### src/rtl/multicycle_control_if.sv
// Control bundle between the multi-cycle RV32I controller and the
// datapath / instruction register / memory port.
interface multicycle_control_if;
  logic       run;
  logic [6:0] opcode;
  logic [2:0] funct3;
  logic       alu_zero;
  logic       mem_ready;

  logic       mem_req;
  logic       mem_write;
  logic       adr_src;
  logic       ir_write;
  logic       pc_write;
  logic       reg_write;
  logic [1:0] alu_src_a;
  logic [1:0] alu_src_b;
  logic [1:0] result_src;
  logic       is_branch;
  logic       is_alu_reg;
  logic       is_alu_imm;
  logic       busy;
  logic       trap;
  logic [1:0] trap_cause;

  modport master (
    input  run, opcode, funct3, alu_zero, mem_ready,
    output mem_req, mem_write, adr_src, ir_write,
    output pc_write, reg_write, alu_src_a, alu_src_b,
    output result_src, is_branch, is_alu_reg, is_alu_imm,
    output busy, trap, trap_cause
  );

  modport slave (
    output run, opcode, funct3, alu_zero, mem_ready,
    input  mem_req, mem_write, adr_src, ir_write,
    input  pc_write, reg_write, alu_src_a, alu_src_b,
    input  result_src, is_branch, is_alu_reg, is_alu_imm,
    input  busy, trap, trap_cause
  );
endinterface

### src/rtl/multicycle_control.sv
// Main control FSM of the multi-cycle RV32I core: sequences fetch,
// decode, execute, memory and writeback over one memory port and ALU.
module multicycle_control #(
  parameter bit BOOT_WAIT = 1'b1,
  parameter int MAX_WAIT  = 15
) (
  input logic clk,
  input logic reset_n,
  multicycle_control_if.master bus
);

  localparam int WW = $clog2(MAX_WAIT + 1);

  typedef enum logic [3:0] {
    S_IDLE,
    S_FETCH,
    S_DECODE,
    S_MEMADR,
    S_MEMREAD,
    S_MEMWB,
    S_MEMWRITE,
    S_EXEC_R,
    S_EXEC_I,
    S_ALUWB,
    S_BRANCH,
    S_JAL,
    S_TRAP
  } state_t;

  state_t        r_state;
  state_t        w_next;
  logic [WW-1:0] r_wait;
  logic [WW-1:0] w_wait_next;
  logic [1:0]    r_cause;
  logic [1:0]    w_cause_next;
  logic          w_mem_req;
  logic          w_timeout;

  assign w_mem_req = (r_state == S_FETCH)
                   | (r_state == S_MEMREAD)
                   | (r_state == S_MEMWRITE);

  // mem_ready in the last allowed cycle still completes the access
  assign w_timeout = w_mem_req & ~bus.mem_ready
                   & (r_wait == WW'(MAX_WAIT - 1));

  always_comb begin
    w_next       = r_state;
    w_cause_next = r_cause;
    unique case (r_state)
      S_IDLE:
        if (bus.run || !BOOT_WAIT) w_next = S_FETCH;
      S_FETCH:
        if (bus.mem_ready) w_next = S_DECODE;
      S_DECODE: begin
        unique case (bus.opcode)
          7'b0000011,
          7'b0100011: w_next = S_MEMADR;
          7'b0110011: w_next = S_EXEC_R;
          7'b0010011: w_next = S_EXEC_I;
          7'b1100011: begin
            if (bus.funct3[2:1] == 2'b01) begin
              w_next       = S_TRAP;
              w_cause_next = 2'd2;
            end else begin
              w_next = S_BRANCH;
            end
          end
          7'b1101111: w_next = S_JAL;
          default: begin
            w_next       = S_TRAP;
            w_cause_next = 2'd1;
          end
        endcase
      end
      S_MEMADR:
        w_next = bus.opcode[5] ? S_MEMWRITE : S_MEMREAD;
      S_MEMREAD:
        if (bus.mem_ready) w_next = S_MEMWB;
      S_MEMWRITE:
        if (bus.mem_ready) w_next = S_FETCH;
      S_EXEC_R,
      S_EXEC_I:
        w_next = S_ALUWB;
      S_MEMWB,
      S_ALUWB,
      S_BRANCH,
      S_JAL:
        w_next = S_FETCH;
      S_TRAP:
        w_next = S_TRAP;
      default:
        w_next = S_IDLE;
    endcase
    if (w_timeout) begin
      w_next       = S_TRAP;
      w_cause_next = 2'd3;
    end
  end

  always_comb begin
    w_wait_next = r_wait + WW'(1);
    if (w_next != r_state || bus.mem_ready || !w_mem_req)
      w_wait_next = '0;
  end

  always_ff @(posedge clk or negedge reset_n) begin
    if (!reset_n) begin
      r_state <= S_IDLE;
      r_wait  <= '0;
      r_cause <= 2'd0;
    end else begin
      r_state <= w_next;
      r_wait  <= w_wait_next;
      r_cause <= w_cause_next;
    end
  end

  always_comb begin
    bus.mem_req    = w_mem_req;
    bus.mem_write  = 1'b0;
    bus.adr_src    = 1'b0;
    bus.ir_write   = 1'b0;
    bus.pc_write   = 1'b0;
    bus.reg_write  = 1'b0;
    bus.alu_src_a  = 2'd0;
    bus.alu_src_b  = 2'd0;
    bus.result_src = 2'd0;
    bus.is_branch  = 1'b0;
    bus.is_alu_reg = 1'b0;
    bus.is_alu_imm = 1'b0;
    bus.busy       = (r_state != S_IDLE) && (r_state != S_TRAP);
    bus.trap       = (r_state == S_TRAP);
    bus.trap_cause = r_cause;
    unique case (r_state)
      S_FETCH: begin
        bus.alu_src_b  = 2'd2;
        bus.result_src = 2'd2;
        bus.ir_write   = bus.mem_ready;
        bus.pc_write   = bus.mem_ready;
      end
      S_DECODE: begin
        bus.alu_src_a = 2'd1;
        bus.alu_src_b = 2'd1;
      end
      S_MEMADR: begin
        bus.alu_src_a = 2'd2;
        bus.alu_src_b = 2'd1;
      end
      S_MEMREAD:
        bus.adr_src = 1'b1;
      S_MEMWB: begin
        bus.result_src = 2'd1;
        bus.reg_write  = 1'b1;
      end
      S_MEMWRITE: begin
        bus.mem_write = 1'b1;
        bus.adr_src   = 1'b1;
      end
      S_EXEC_R: begin
        bus.alu_src_a  = 2'd2;
        bus.is_alu_reg = 1'b1;
      end
      S_EXEC_I: begin
        bus.alu_src_a  = 2'd2;
        bus.alu_src_b  = 2'd1;
        bus.is_alu_imm = 1'b1;
      end
      S_ALUWB:
        bus.reg_write = 1'b1;
      S_BRANCH: begin
        bus.alu_src_a = 2'd2;
        bus.is_branch = 1'b1;
        bus.pc_write  = bus.alu_zero ^ bus.funct3[0]
                      ^ bus.funct3[2];
      end
      S_JAL: begin
        bus.alu_src_a = 2'd1;
        bus.alu_src_b = 2'd2;
        bus.reg_write = 1'b1;
        bus.pc_write  = 1'b1;
      end
      default: ;
    endcase
  end

endmodule

### src/flat_wrapper.sv
// flat-port wrapper written by rule: the top's interface ports become plain ports
module multicycle_control_flat 
#(
  parameter bit BOOT_WAIT = 1'b1,
  parameter int MAX_WAIT  = 15
)
  (clk, reset_n, bus_run, bus_opcode, bus_funct3, bus_alu_zero, bus_mem_ready, bus_mem_req, bus_mem_write, bus_adr_src, bus_ir_write, bus_pc_write, bus_reg_write, bus_alu_src_a, bus_alu_src_b, bus_result_src, bus_is_branch, bus_is_alu_reg, bus_is_alu_imm, bus_busy, bus_trap, bus_trap_cause);
  multicycle_control_if bus_i ();
  input logic clk;
  input logic reset_n;
  input wire logic [$bits(bus_i.run)-1:0] bus_run;
  input wire logic [$bits(bus_i.opcode)-1:0] bus_opcode;
  input wire logic [$bits(bus_i.funct3)-1:0] bus_funct3;
  input wire logic [$bits(bus_i.alu_zero)-1:0] bus_alu_zero;
  input wire logic [$bits(bus_i.mem_ready)-1:0] bus_mem_ready;
  output wire logic [$bits(bus_i.mem_req)-1:0] bus_mem_req;
  output wire logic [$bits(bus_i.mem_write)-1:0] bus_mem_write;
  output wire logic [$bits(bus_i.adr_src)-1:0] bus_adr_src;
  output wire logic [$bits(bus_i.ir_write)-1:0] bus_ir_write;
  output wire logic [$bits(bus_i.pc_write)-1:0] bus_pc_write;
  output wire logic [$bits(bus_i.reg_write)-1:0] bus_reg_write;
  output wire logic [$bits(bus_i.alu_src_a)-1:0] bus_alu_src_a;
  output wire logic [$bits(bus_i.alu_src_b)-1:0] bus_alu_src_b;
  output wire logic [$bits(bus_i.result_src)-1:0] bus_result_src;
  output wire logic [$bits(bus_i.is_branch)-1:0] bus_is_branch;
  output wire logic [$bits(bus_i.is_alu_reg)-1:0] bus_is_alu_reg;
  output wire logic [$bits(bus_i.is_alu_imm)-1:0] bus_is_alu_imm;
  output wire logic [$bits(bus_i.busy)-1:0] bus_busy;
  output wire logic [$bits(bus_i.trap)-1:0] bus_trap;
  output wire logic [$bits(bus_i.trap_cause)-1:0] bus_trap_cause;
  assign bus_i.run = bus_run;
  assign bus_i.opcode = bus_opcode;
  assign bus_i.funct3 = bus_funct3;
  assign bus_i.alu_zero = bus_alu_zero;
  assign bus_i.mem_ready = bus_mem_ready;
  assign bus_mem_req = bus_i.mem_req;
  assign bus_mem_write = bus_i.mem_write;
  assign bus_adr_src = bus_i.adr_src;
  assign bus_ir_write = bus_i.ir_write;
  assign bus_pc_write = bus_i.pc_write;
  assign bus_reg_write = bus_i.reg_write;
  assign bus_alu_src_a = bus_i.alu_src_a;
  assign bus_alu_src_b = bus_i.alu_src_b;
  assign bus_result_src = bus_i.result_src;
  assign bus_is_branch = bus_i.is_branch;
  assign bus_is_alu_reg = bus_i.is_alu_reg;
  assign bus_is_alu_imm = bus_i.is_alu_imm;
  assign bus_busy = bus_i.busy;
  assign bus_trap = bus_i.trap;
  assign bus_trap_cause = bus_i.trap_cause;
  multicycle_control #(.BOOT_WAIT(BOOT_WAIT), .MAX_WAIT(MAX_WAIT)) u_core (.clk(clk), .reset_n(reset_n), .bus(bus_i));
endmodule
### config.mk
export PLATFORM = asap7
export DESIGN_NAME = multicycle_control_flat
export DESIGN_NICKNAME = d
export VERILOG_FILES = /design/src/rtl/multicycle_control_if.sv /design/src/rtl/multicycle_control.sv /design/src/flat_wrapper.sv
export SDC_FILE = /design/constraint.sdc
export NUM_CORES = 1
export LEC_CHECK = 0
export ABC_AREA = 1
export BUFFER_PORTS_ARGS = -buffer_cell BUFx2_ASAP7_75t_R
export CORE_MARGIN = 2.5
export CORE_UTILIZATION = 35
export CORNER = BC
export DETAILED_ROUTE_END_ITERATION = 16
export GPL_ROUTABILITY_DRIVEN = 0
export PLACE_DENSITY = 0.6
export SLEW_MARGIN = 20
export SYNTH_ARGS = -nofsm -noshare
export SYNTH_HDL_FRONTEND = slang
export SYNTH_SLANG_ARGS = --single-unit
### constraint.sdc
# times in ps, capacitances in fF
create_clock -name clk -period 360 [get_ports clk]
set_clock_uncertainty 20 [all_clocks]
set_input_delay 72 -clock clk [delete_from_list [all_inputs] [get_ports clk]]
set_output_delay 72 -clock clk [all_outputs]
set_load 0.5 [all_outputs]
Yosys cells after proc, flatten, opt, wreduce, memory -nomap -nowiden
Index checks and enable logic that the tools add are counted.

word-level totals
  register bits = 10
  bits in latches = 0
  RAM bits = 0
  ROM bits = 0
  input port bits = 15
  output and inout bits = 19
  word-level logic and storage cells = 78
  memories = 0

cells by class
  add/subtract/negate cells = 1
  multipliers = 0
  div/mod/pow operators = 0
  $lt $le $gt $ge = 0
  equal/unequal tests = 24
  shifts and indexed selects = 0
  muxes and demuxes = 25
  bitwise logic cells = 7
  reductions and logical operators = 18

operators by type and width
  cell                 count
  $pmux 4 s9           1
  $eq 4x4->1 const B   6
  $mux 4               6
  $pmux 4 s5           1
  $eq 4x3->1 const B   4
  $pmux 2 s2           4
  $eq 7x6->1 const B   2
  $eq 7x7->1 const B   2
  $reduce_or 2->1      5
  $eq 4x2->1 const B   2
  $mux 2               4
  $reduce_or 4->1      2
  $eq 7x2->1 const B   1
  $eq 7x5->1 const B   1
  $mux 1               7
  $reduce_or 3->1      2
  $reduce_or 5->1      1
  $add 4x1->4 const B  1
  $eq 4x1->1 const B   1
  $logic_not 4->1      1
  $ne 4x4->1           1
  $ne 4x4->1 const B   1
  $reduce_bool 4->1    1
  $mux 3               1
  13 further kinds     17

Depth between registers and ports, before layout
Gate-level depths: netlist (run 1).

  depth after elaboration = 10
  depth in mapped cells = 9
  depth with buffers taken out = 9

Worst setup path before layout (run 1)
No wires, ideal clock.

  path kind = reg2out
  start point = register u_core.r_state[3]
  end point = output bus_alu_src_a[1]
  arrival = 136.4 ps
  required time = 268.0 ps
  path slack = 131.6 ps
  stages on the path, launching flop included = 6
  buffers on the path = 0
  cells stage by stage = DFFASRHQNx1 > INVx2 > NOR2x1 > NAND2x1 > INVx1 > OR4x1

between the ends
  word-level cells in the longest chain between the ends = 3
  elaborated cells between the ends (all ways) = 9
  those cells by class = eq/ne (6); mux (1); reduce/logical (2)

ends and longest elaborated chain
  element                                                              line                       text
  start, declared                                                      multicycle_control.sv:30   state_t r_state;
  start signal, assigned                                               multicycle_control.sv:113  r_state <= w_next;
  $eq 4x2->1, or another cell as far along                             multicycle_control.sv:135  unique case (r_state)
  $reduce_or 4->1 (no source line) or $reduce_or 2->1 (tied branches)  n/a
  $pmux 2 s2 (*)                                                       multicycle_control.sv:135
  end, declared                                                        flat_wrapper.sv:22         output wire logic [$bits(bus_i.alu_src_a)-1:0] bus_alu_src_a;

Mark *: on every way between the ends. The rest lies on a longest branch, timed or not.

Worst setup path after layout (run 1)
  start point = register u_core.r_state[0]
  end point = output bus_alu_src_a[1]

Same word-level chain as after synthesis.

==> results.yml, run 1 <==
final_layout:
  stdcell_count: 247
  fin_area_um2: 21.6
  drive_above_1_share: 0.299
  area_delta_synth_final_pct: 25.7
  layout.nets: 213
  n_antenna_cell: 0
flow_run:
  drv_cap: 0
global_routing:
  use_m3: 0.0524
  grt_usage: 0.0291
  overflow: 0
  grt_pass1_wl_um: 563
  grt_max_degree: 11
  busiest_layer: "M2"
  grt_pass1_vias: 1185
  m2_usage: 0.0674
  use_m4: 0.0111
yosys:
  synthMostInstantiatedCell: "NAND2x1"
  syn_area_per_cell_um2: 0.113
  synth_top_area_frac: 0.220
  synthCells: 153
  yosysTopAreaCell: "DFFASRHQNx1"
  async_flop_share: 1.00
  ys_ff_latch: 10
  synth.cell_area_um2: 17.2
  ys.warnings.count: 1
  ys.flop_type: "DFFASRHQNx1"
  yosysUniqueCellTypes: 25
  ys_seq_area_frac: 0.220
  synth_area_leaders: "DFFASRHQNx1 (22%), NAND2x1 (16%), NOR2x1 (13%)"
  synthTopCellsByCount: "NAND2x1 (31), INVx1 (28), NOR2x1 (26)"
floorplan:
  design.portCount: 34
  fp.dieArea_um2: 144
  die_h_um: 12.0
  start_util: 0.366
  num_rows: 25
  fp.dieW_um: 12.0
  coreArea_um2: 47.0
worst_setup_path:
  worstPathRequired_ps: 268
  worstPathArrival_ps: 196
  worst_setup_path_end_kind: "output port"
  critPathMaxFanout: 6
  crit_type: "flip-flop to output port"
  startpoint_type: "flip-flop"
timing:
  rsz0062_at_grt: "no"
  setup_viol: 0
  min_period_ps: 288
  tns_ps: 0
  tightest_slew_ps: 54.6
  maxSlewHeadroom: 0.829
  fmax_mhz: 3480
  drv_slew: 0
  hold_violations: 0
  hold_slack_ps: 20.9
  period_share: 0.799
pwr:
  pwr-share-clk: 0.134
  p_int_uw: 148
  power_frac_comb: 0.651
  power.density_nw_per_um2: 13200
  p_switching_uw: 137
  p_leak_nw: 12.0
  p_sw_frac: 0.480
  ir_drop_mv: 2.70
  p_seq_frac: 0.215
routing:
  m3_length_um: 150
  drt-pass1-iter-count: 2
  drtIter0Drc: 12
  wl_um: 354
  dr_total_vias: 1224
  vias_per_cell: 4.96
  dr_wl_m4_um: 27
  ant_nets: 0
  drt-m2-wl_um: 160
  drc: 0
  wire_per_inst_um: 1.43
outcome:
  outcome: "finished, final reports clean"
clocking:
  postCtsSetupRepairBufs: 0
  cts_buffer_depth: 2
  cts_buffers: 3
  root_buffer: "BUFx2"
  cts_tree: "done"
  clock-sinks: 10
  clk_latency_ps: 29
  clk_pin_slew_ps: 15
  cts_resized: 0
  htree_levels: 1
  hold_buffers: 0
placed_design:
  postPlaceCellArea_um2: 21.2
  dp.cells: 243
  hpwl_um: 324
  port-buffer-count: 33
worst_hold_path:
  hold_path.class: "primary input to asynchronous set/reset pin"
metal layers:
metal / vias up / share of wire
M6: 0 / 0
M3: 48 / 0.42
M2: 619 / 0.45
M5: 0 / 0.042
M4: 14 / 0.076
M7: - / 0
M1: 543 / -
cell usage in the layout, fill, tap and decap left out, types with 4 or more instances in the layout:
cell         count
DFFASRHQNx1     10
BUFx2           36
NAND2x1         31
INVx1           28
AND2x2           9
AOI21x1          8
XOR2x2           4
NAND3x1          5
NOR3x1           7
OAI21x1          5
TIEHIx1         10
NOR2x1          26
registers in the layout (all words and copies together), names as in the netlist:
| signal | cells |
|---|---|
| u_core.bus.trap_cause | 2 |
| u_core.r_wait | 4 |
| u_core.r_state | 4 |
power by group through the flow:
stage	clock, mW	combinational [mW]	sequential [mW]
2_1_floorplan	0	0.151	0.0565
3_3_place_gp	0	0.190	0.0618
6_report	0.0383	0.186	0.0613
5_1_grt	0.0404	0.198	0.0621
3_5_place_dp	0	0.190	0.0621
4_1_cts	0.0388	0.190	0.0612
final timing paths:
path	from	to	slack, ps	cells after the start
min reg2reg	u_core.bus.trap_cause[1]$_DFFE_PN0P_	u_core.bus.trap_cause[1]$_DFFE_PN0P_	26	3
max	u_core.r_state[0]$_DFF_PN0_	bus_alu_src_a[1]	72	5
max reg2reg	u_core.r_state[0]$_DFF_PN0_	u_core.r_wait[1]$_DFF_PN0_	141	6
max in group asynchronous	reset_n	u_core.r_state[3]$_DFF_PN0_	289	1
min	reset_n	u_core.r_wait[2]$_DFF_PN0_	21	1
min in group clk	u_core.bus.trap_cause[1]$_DFFE_PN0P_	u_core.bus.trap_cause[1]$_DFFE_PN0P_	26	3
critical path, stage by stage, from the launching register on:
cell and delay, ps:
DFFASRHQNx1 63, AND2x2 31, NAND2x1 18, INVx1 13, OR4x1 26, BUFx2 14
per-stage QoR:
step	utilization	worst slack, ps	power, mW
floorplan	-	132	0.208
global route	0.460	65.9	0.300
detailed placement	0.452	105	0.252
global placement	0.452	106	0.252
finish	0.460	72.4	0.285
CTS	0.460	72.0	0.290
kinds of logic (layout without fill, tap and decap cells):
| group | after synthesis | after routing | share of synthesized area |
|---|---|---|---|
| simple gates | 85 | 85 | 0.506 |
| buf+inv | 33 | 68 | 0.0948 |
| compound gates | 19 | 19 | 0.130 |
| flops | 10 | 10 | 0.220 |
| xor+xnor | 5 | 5 | 0.0466 |
| other cells | 1 | 10 | 0.00254 |
layout make-up:
type,instances,area [µm²]
tap,50,1.46
fill,287,25.4
sequential,10,3.79
clock buffer,4,0.394
tie,10,0.437
timing repair buffer,33,2.41
inverter,31,1.40
multi-input combinational,109,11.8
Power figures use the tool's default switching activity.
==> run 2: changes to the inputs <==
Settings changed: ABC_AREA 1 to 0, PLACE_DENSITY 0.6 to 0.61.
Clock period 360 ps to 300 ps, I/O delays scaled along.
==> results.yml, run 2 <==
outcome:
  outcome: "finished, final reports clean"
timing:
  rsz0062_at_grt: "no"
  tns_ps: 0
  worst_slack_ps: 35.4
  setup_viol: 0
  min_period_ps: 265
  maxSlewHeadroom: 0.799
  drv_slew: 0
  hold_violations: 0
  period_share: 0.882
  tightest_slew_ps: 64.3
  fmax_mhz: 3780
  hold_slack_ps: 8.91
clocking:
  hold_buffers: 0
  cts_buffer_depth: 2
  postCtsSetupRepairBufs: 0
  cts_buffers: 3
  htree_levels: 1
  cts_tree: "done"
  clk_latency_ps: 29
  root_buffer: "BUFx2"
  cts_resized: 0
  clk_pin_slew_ps: 14
  clock-sinks: 10
placed_design:
  hpwl_um: 308
  port-buffer-count: 33
  postPlaceCellArea_um2: 18.4
  place_ws_ps: 68.4
  dp.cells: 210
pwr:
  p_leak_nw: 11.2
  p_total_uw: 349
  ir_drop_mv: 3.07
  power.density_nw_per_um2: 18600
worst_setup_path:
  critPathMaxFanout: 10
  startpoint_type: "flip-flop"
  worst_setup_path_end_kind: "output port"
  worstPathRequired_ps: 220
  worstPathArrival_ps: 185
  crit_type: "flip-flop to output port"
final_layout:
  area_delta_synth_final_pct: 30.9
  final_cell_mix: "BUFx2 (36), AND2x2 (20), AO21x1 (13)"
  layout.nets: 186
  fin_area_um2: 18.8
  stdcell_count: 214
  layout_commonest_cell: "BUFx2"
  postLayoutCoreUtil: 0.502
  n_antenna_cell: 0
  drive_above_1_share: 0.476
yosys:
  async_flop_share: 1.00
  ys.flop_type: "DFFASRHQNx1"
  yosysUniqueCellTypes: 28
  yosysTopAreaCell: "DFFASRHQNx1"
  synthTopCellsByCount: "AND2x2 (20), AO21x1 (13), INVx1 (12)"
  syn_area_per_cell_um2: 0.115
  synth_top_area_frac: 0.264
  synth_area_leaders: "DFFASRHQNx1 (26%), AND2x2 (12%), AO21x1 (7.9%)"
  synthCells: 125
  synthMostInstantiatedCell: "AND2x2"
  ys_ff_latch: 10
  synth.cell_area_um2: 14.4
  ys_seq_area_frac: 0.264
  ys.warnings.count: 1
global_routing:
  grt_max_degree: 11
  grt_pass1_wl_um: 560
  overflow: 0
  grt_pass1_vias: 1239
  grt_usage: 0.0319
routing:
  dr_total_vias: 1270
  wire_per_inst_um: 1.67
  drtIter0Drc: 13
  drc: 0
  ant_nets: 0
  wl_um: 357
  drt-pass1-iter-count: 2
  vias_per_cell: 5.93
floorplan:
  start_util: 0.383
  design.portCount: 34
  die_h_um: 11.4
  num_rows: 22
  coreArea_um2: 37.5
  fp.dieArea_um2: 130
  fp.dieW_um: 11.4
flow_run:
  drv_cap: 0
worst_hold_path:
  hold_path.class: "primary input to asynchronous set/reset pin"
-- run 2: routing by layer --
metal / up-vias / GRT usage / wire, µm
M4: 25 / 0.0173 / 35
M6: 0 / 0 / 0
M7: - / 0 / 0
M5: 0 / 0.0137 / 15
M2: 659 / 0.0557 / 119
M3: 69 / 0.0679 / 187
M1: 517 / - / -
-- run 2: critical path: stages, from the launching register on --
cell and delay (ps):
DFFASRHQNx1 67, INVx3 18, AND2x2 23, OR4x1 26, INVx1 7, BUFx2 13
-- run 2: report_power, final --
part | internal, mW | leakage [nW] | total [mW] | switching [mW]
logic | 0.125 | 9.82 | 0.223 | 0.0983
registers | 0.0579 | 1.08 | 0.0799 | 0.0220
clock network | 0.0283 | 0.283 | 0.0458 | 0.0175
total | 0.211 | 11.2 | 0.349 | 0.138
-- run 2: worst paths after layout --
| check | cells past startpoint | end | startpoint | slack, ps |
|---|---|---|---|---|
| max | 5 | bus_alu_src_a[0] | u_core.r_state[0]$_DFF_PN0_ | 35 |
| min | 1 | u_core.r_wait[3]$_DFF_PN0_ | reset_n | 9 |
| max reg2reg | 5 | u_core.bus.trap_cause[1]$_DFFE_PN0P_ | u_core.r_state[1]$_DFF_PN0_ | 74 |
| min reg2reg | 2 | u_core.bus.trap_cause[1]$_DFFE_PN0P_ | u_core.bus.trap_cause[1]$_DFFE_PN0P_ | 31 |
| max in group asynchronous | 1 | u_core.r_state[0]$_DFF_PN0_ | reset_n | 240 |
| min in group clk | 2 | u_core.bus.trap_cause[1]$_DFFE_PN0P_ | u_core.bus.trap_cause[1]$_DFFE_PN0P_ | 31 |
-- run 2: logic make-up (layout without fill, tap and decap cells) --
group / after synthesis / in the layout / synth area share
compound gates: 34 / 34 / 0.251
flops: 10 / 10 / 0.264
other cells: 1 / 10 / 0.00304
xor+xnor: 4 / 4 / 0.0446
simple gates: 58 / 58 / 0.372
buf+inv: 18 / 54 / 0.0659
-- run 2: final cells by class --
cell class / instances / area (µm²)
clock buffer: 4 / 0.394
fill: 217 / 18.7
inverter: 14 / 0.656
multi-input combinational: 96 / 9.59
sequential: 10 / 3.79
tap: 44 / 1.28
tie: 10 / 0.437
timing repair buffer: 36 / 2.67
==> run 3: changes to the inputs <==
Settings changed: BUFFER_PORTS_ARGS -buffer_cell BUFx2_ASAP7_75t_R to unset, CAP_MARGIN set to 25, DONT_BUFFER_PORTS set to 1, PLACE_DENSITY 0.61 to 0.53.
==> results.yml, run 3 (same netlist as run 2, synthesis figures left out) <==
outcome:
  outcome: "finished, final reports clean"
pwr:
  power.density_nw_per_um2: 18000
  ir_drop_mv: 3.75
  p_leak_nw: 9.10
final_layout:
  n_antenna_cell: 0
  layout.nets: 152
  area_delta_synth_final_pct: 12.3
  final_cell_mix: "AND2x2 (20), AO21x1 (13), INVx1 (12)"
  layout_commonest_cell: "AND2x2"
  drive_above_1_share: 0.341
floorplan:
  design.portCount: 34
  start_util: 0.383
  fp.dieW_um: 11.4
  num_rows: 22
  coreArea_um2: 37.5
  die_h_um: 11.4
  fp.dieArea_um2: 130
placed_design:
  hpwl_um: 293
  port-buffer-count: 0
  place_ws_ps: 63.3
clocking:
  htree_levels: 1
  clk_pin_slew_ps: 12
  clock-sinks: 10
  cts_buffers: 3
  postCtsSetupRepairBufs: 0
  cts_tree: "done"
  cts_buffer_depth: 2
  clk_latency_ps: 28
  root_buffer: "BUFx2"
timing:
  tightest_slew_ps: 86.1
  drv_slew: 0
  setup_viol: 0
  min_period_ps: 269
  fmax_mhz: 3710
  tns_ps: 0
  period_share: 0.898
  maxSlewHeadroom: 0.731
  rsz0062_at_grt: "no"
  worst_slack_ps: 30.7
  hold_violations: 0
flow_run:
  drv_cap: 0
global_routing:
  grt_usage: 0.0317
  grt_pass1_vias: 1095
  grt_max_degree: 16
  grt_pass1_wl_um: 542
  overflow: 0
worst_setup_path:
  r2r_setup_slack_ps: 63
  ff2ff_path_depth: 5
  timing.rr.start: "u_core.r_state[3]$_DFF_PN0_"
  crit_type: "flip-flop to output port"
  critPathMaxFanout: 15
  worstPathArrival_ps: 189
  startpoint_type: "flip-flop"
  worst_setup_path_end_kind: "output port"
  r2r-end: "u_core.r_state[1]$_DFF_PN0_"
  worstPathRequired_ps: 220
routing:
  vias_per_cell: 6.35
  wire_per_inst_um: 1.91
  dr_total_vias: 1137
  drtIter0Drc: 28
  wl_um: 342
  drt-pass1-iter-count: 2
  ant_nets: 0
  drc: 0
worst_hold_path:
  hold_path.class: "primary input to asynchronous set/reset pin"
==> run 3: timing repair <==
item	CTS	global route
hold buffers	1	0
setup endpoints to repair	0	0
endpoints found under the hold margin	10	0
gates resized for setup	0	0
==> run 3: worst max-delay path by stage <==
stage,startpoint,end,slack [ps]
global route,u_core.r_state[3]$_DFF_PN0_,bus_alu_src_a[0],24
detailed placement,u_core.r_state[3]$_DFF_PN0_,bus_alu_src_a[0],63
CTS,u_core.r_state[3]$_DFF_PN0_,bus_alu_src_a[0],31
floorplan,u_core.r_state[3]$_DFF_PN0_,bus_pc_write,87
finish,u_core.r_state[3]$_DFF_PN0_,bus_alu_src_a[0],31
global placement,u_core.r_state[3]$_DFF_PN0_,bus_alu_src_a[0],66
==> run 3: cell type report <==
cell class,count,area (µm²)
sequential,10,3.79
clock buffer,3,0.219
inverter,14,0.656
tie,10,0.437
tap,44,1.28
timing repair buffer,2,0.160
multi-input combinational,96,9.59
fill,219,21.4
==> run 3: power by group <==
part           total, mW  internal (mW)  leakage [nW]  switching [mW]
Combinational      0.177         0.0948          7.89          0.0823
Clock             0.0281         0.0134         0.130          0.0146
Sequential        0.0849         0.0581          1.08          0.0269
Total              0.290          0.166          9.10           0.124
==> run 3: worst max-delay path, stage by stage (launching register included) <==
cell         delay [ps]
DFFASRHQNx1          77
INVx2                22
AND2x2               26
OR4x1                27
INVx1                 7
==> run 3: stage by stage <==
step	hold WS, ps	cells	total power [mW]	util	instance area (µm²)
after floorplan	23.1	134	0.247	-	14.8
after global placement	23.4	175	0.263	0.422	15.8
after detailed placement	23.5	175	0.264	0.422	15.8
after CTS	10.3	179	0.293	0.430	16.1
after global routing	11.1	179	0.303	0.430	16.1
final	10.5	179	0.290	0.430	16.1
==> run 3: routing by layer <==
metal | wire, µm | track usage | vias to the layer above
M6 | 0 | 0 | 0
M1 | - | - | 448
M7 | 0 | 0 | -
M4 | 45 | 0.0242 | 20
M5 | 17 | 0.0122 | 0
M2 | 110 | 0.0548 | 601
M3 | 167 | 0.0636 | 68
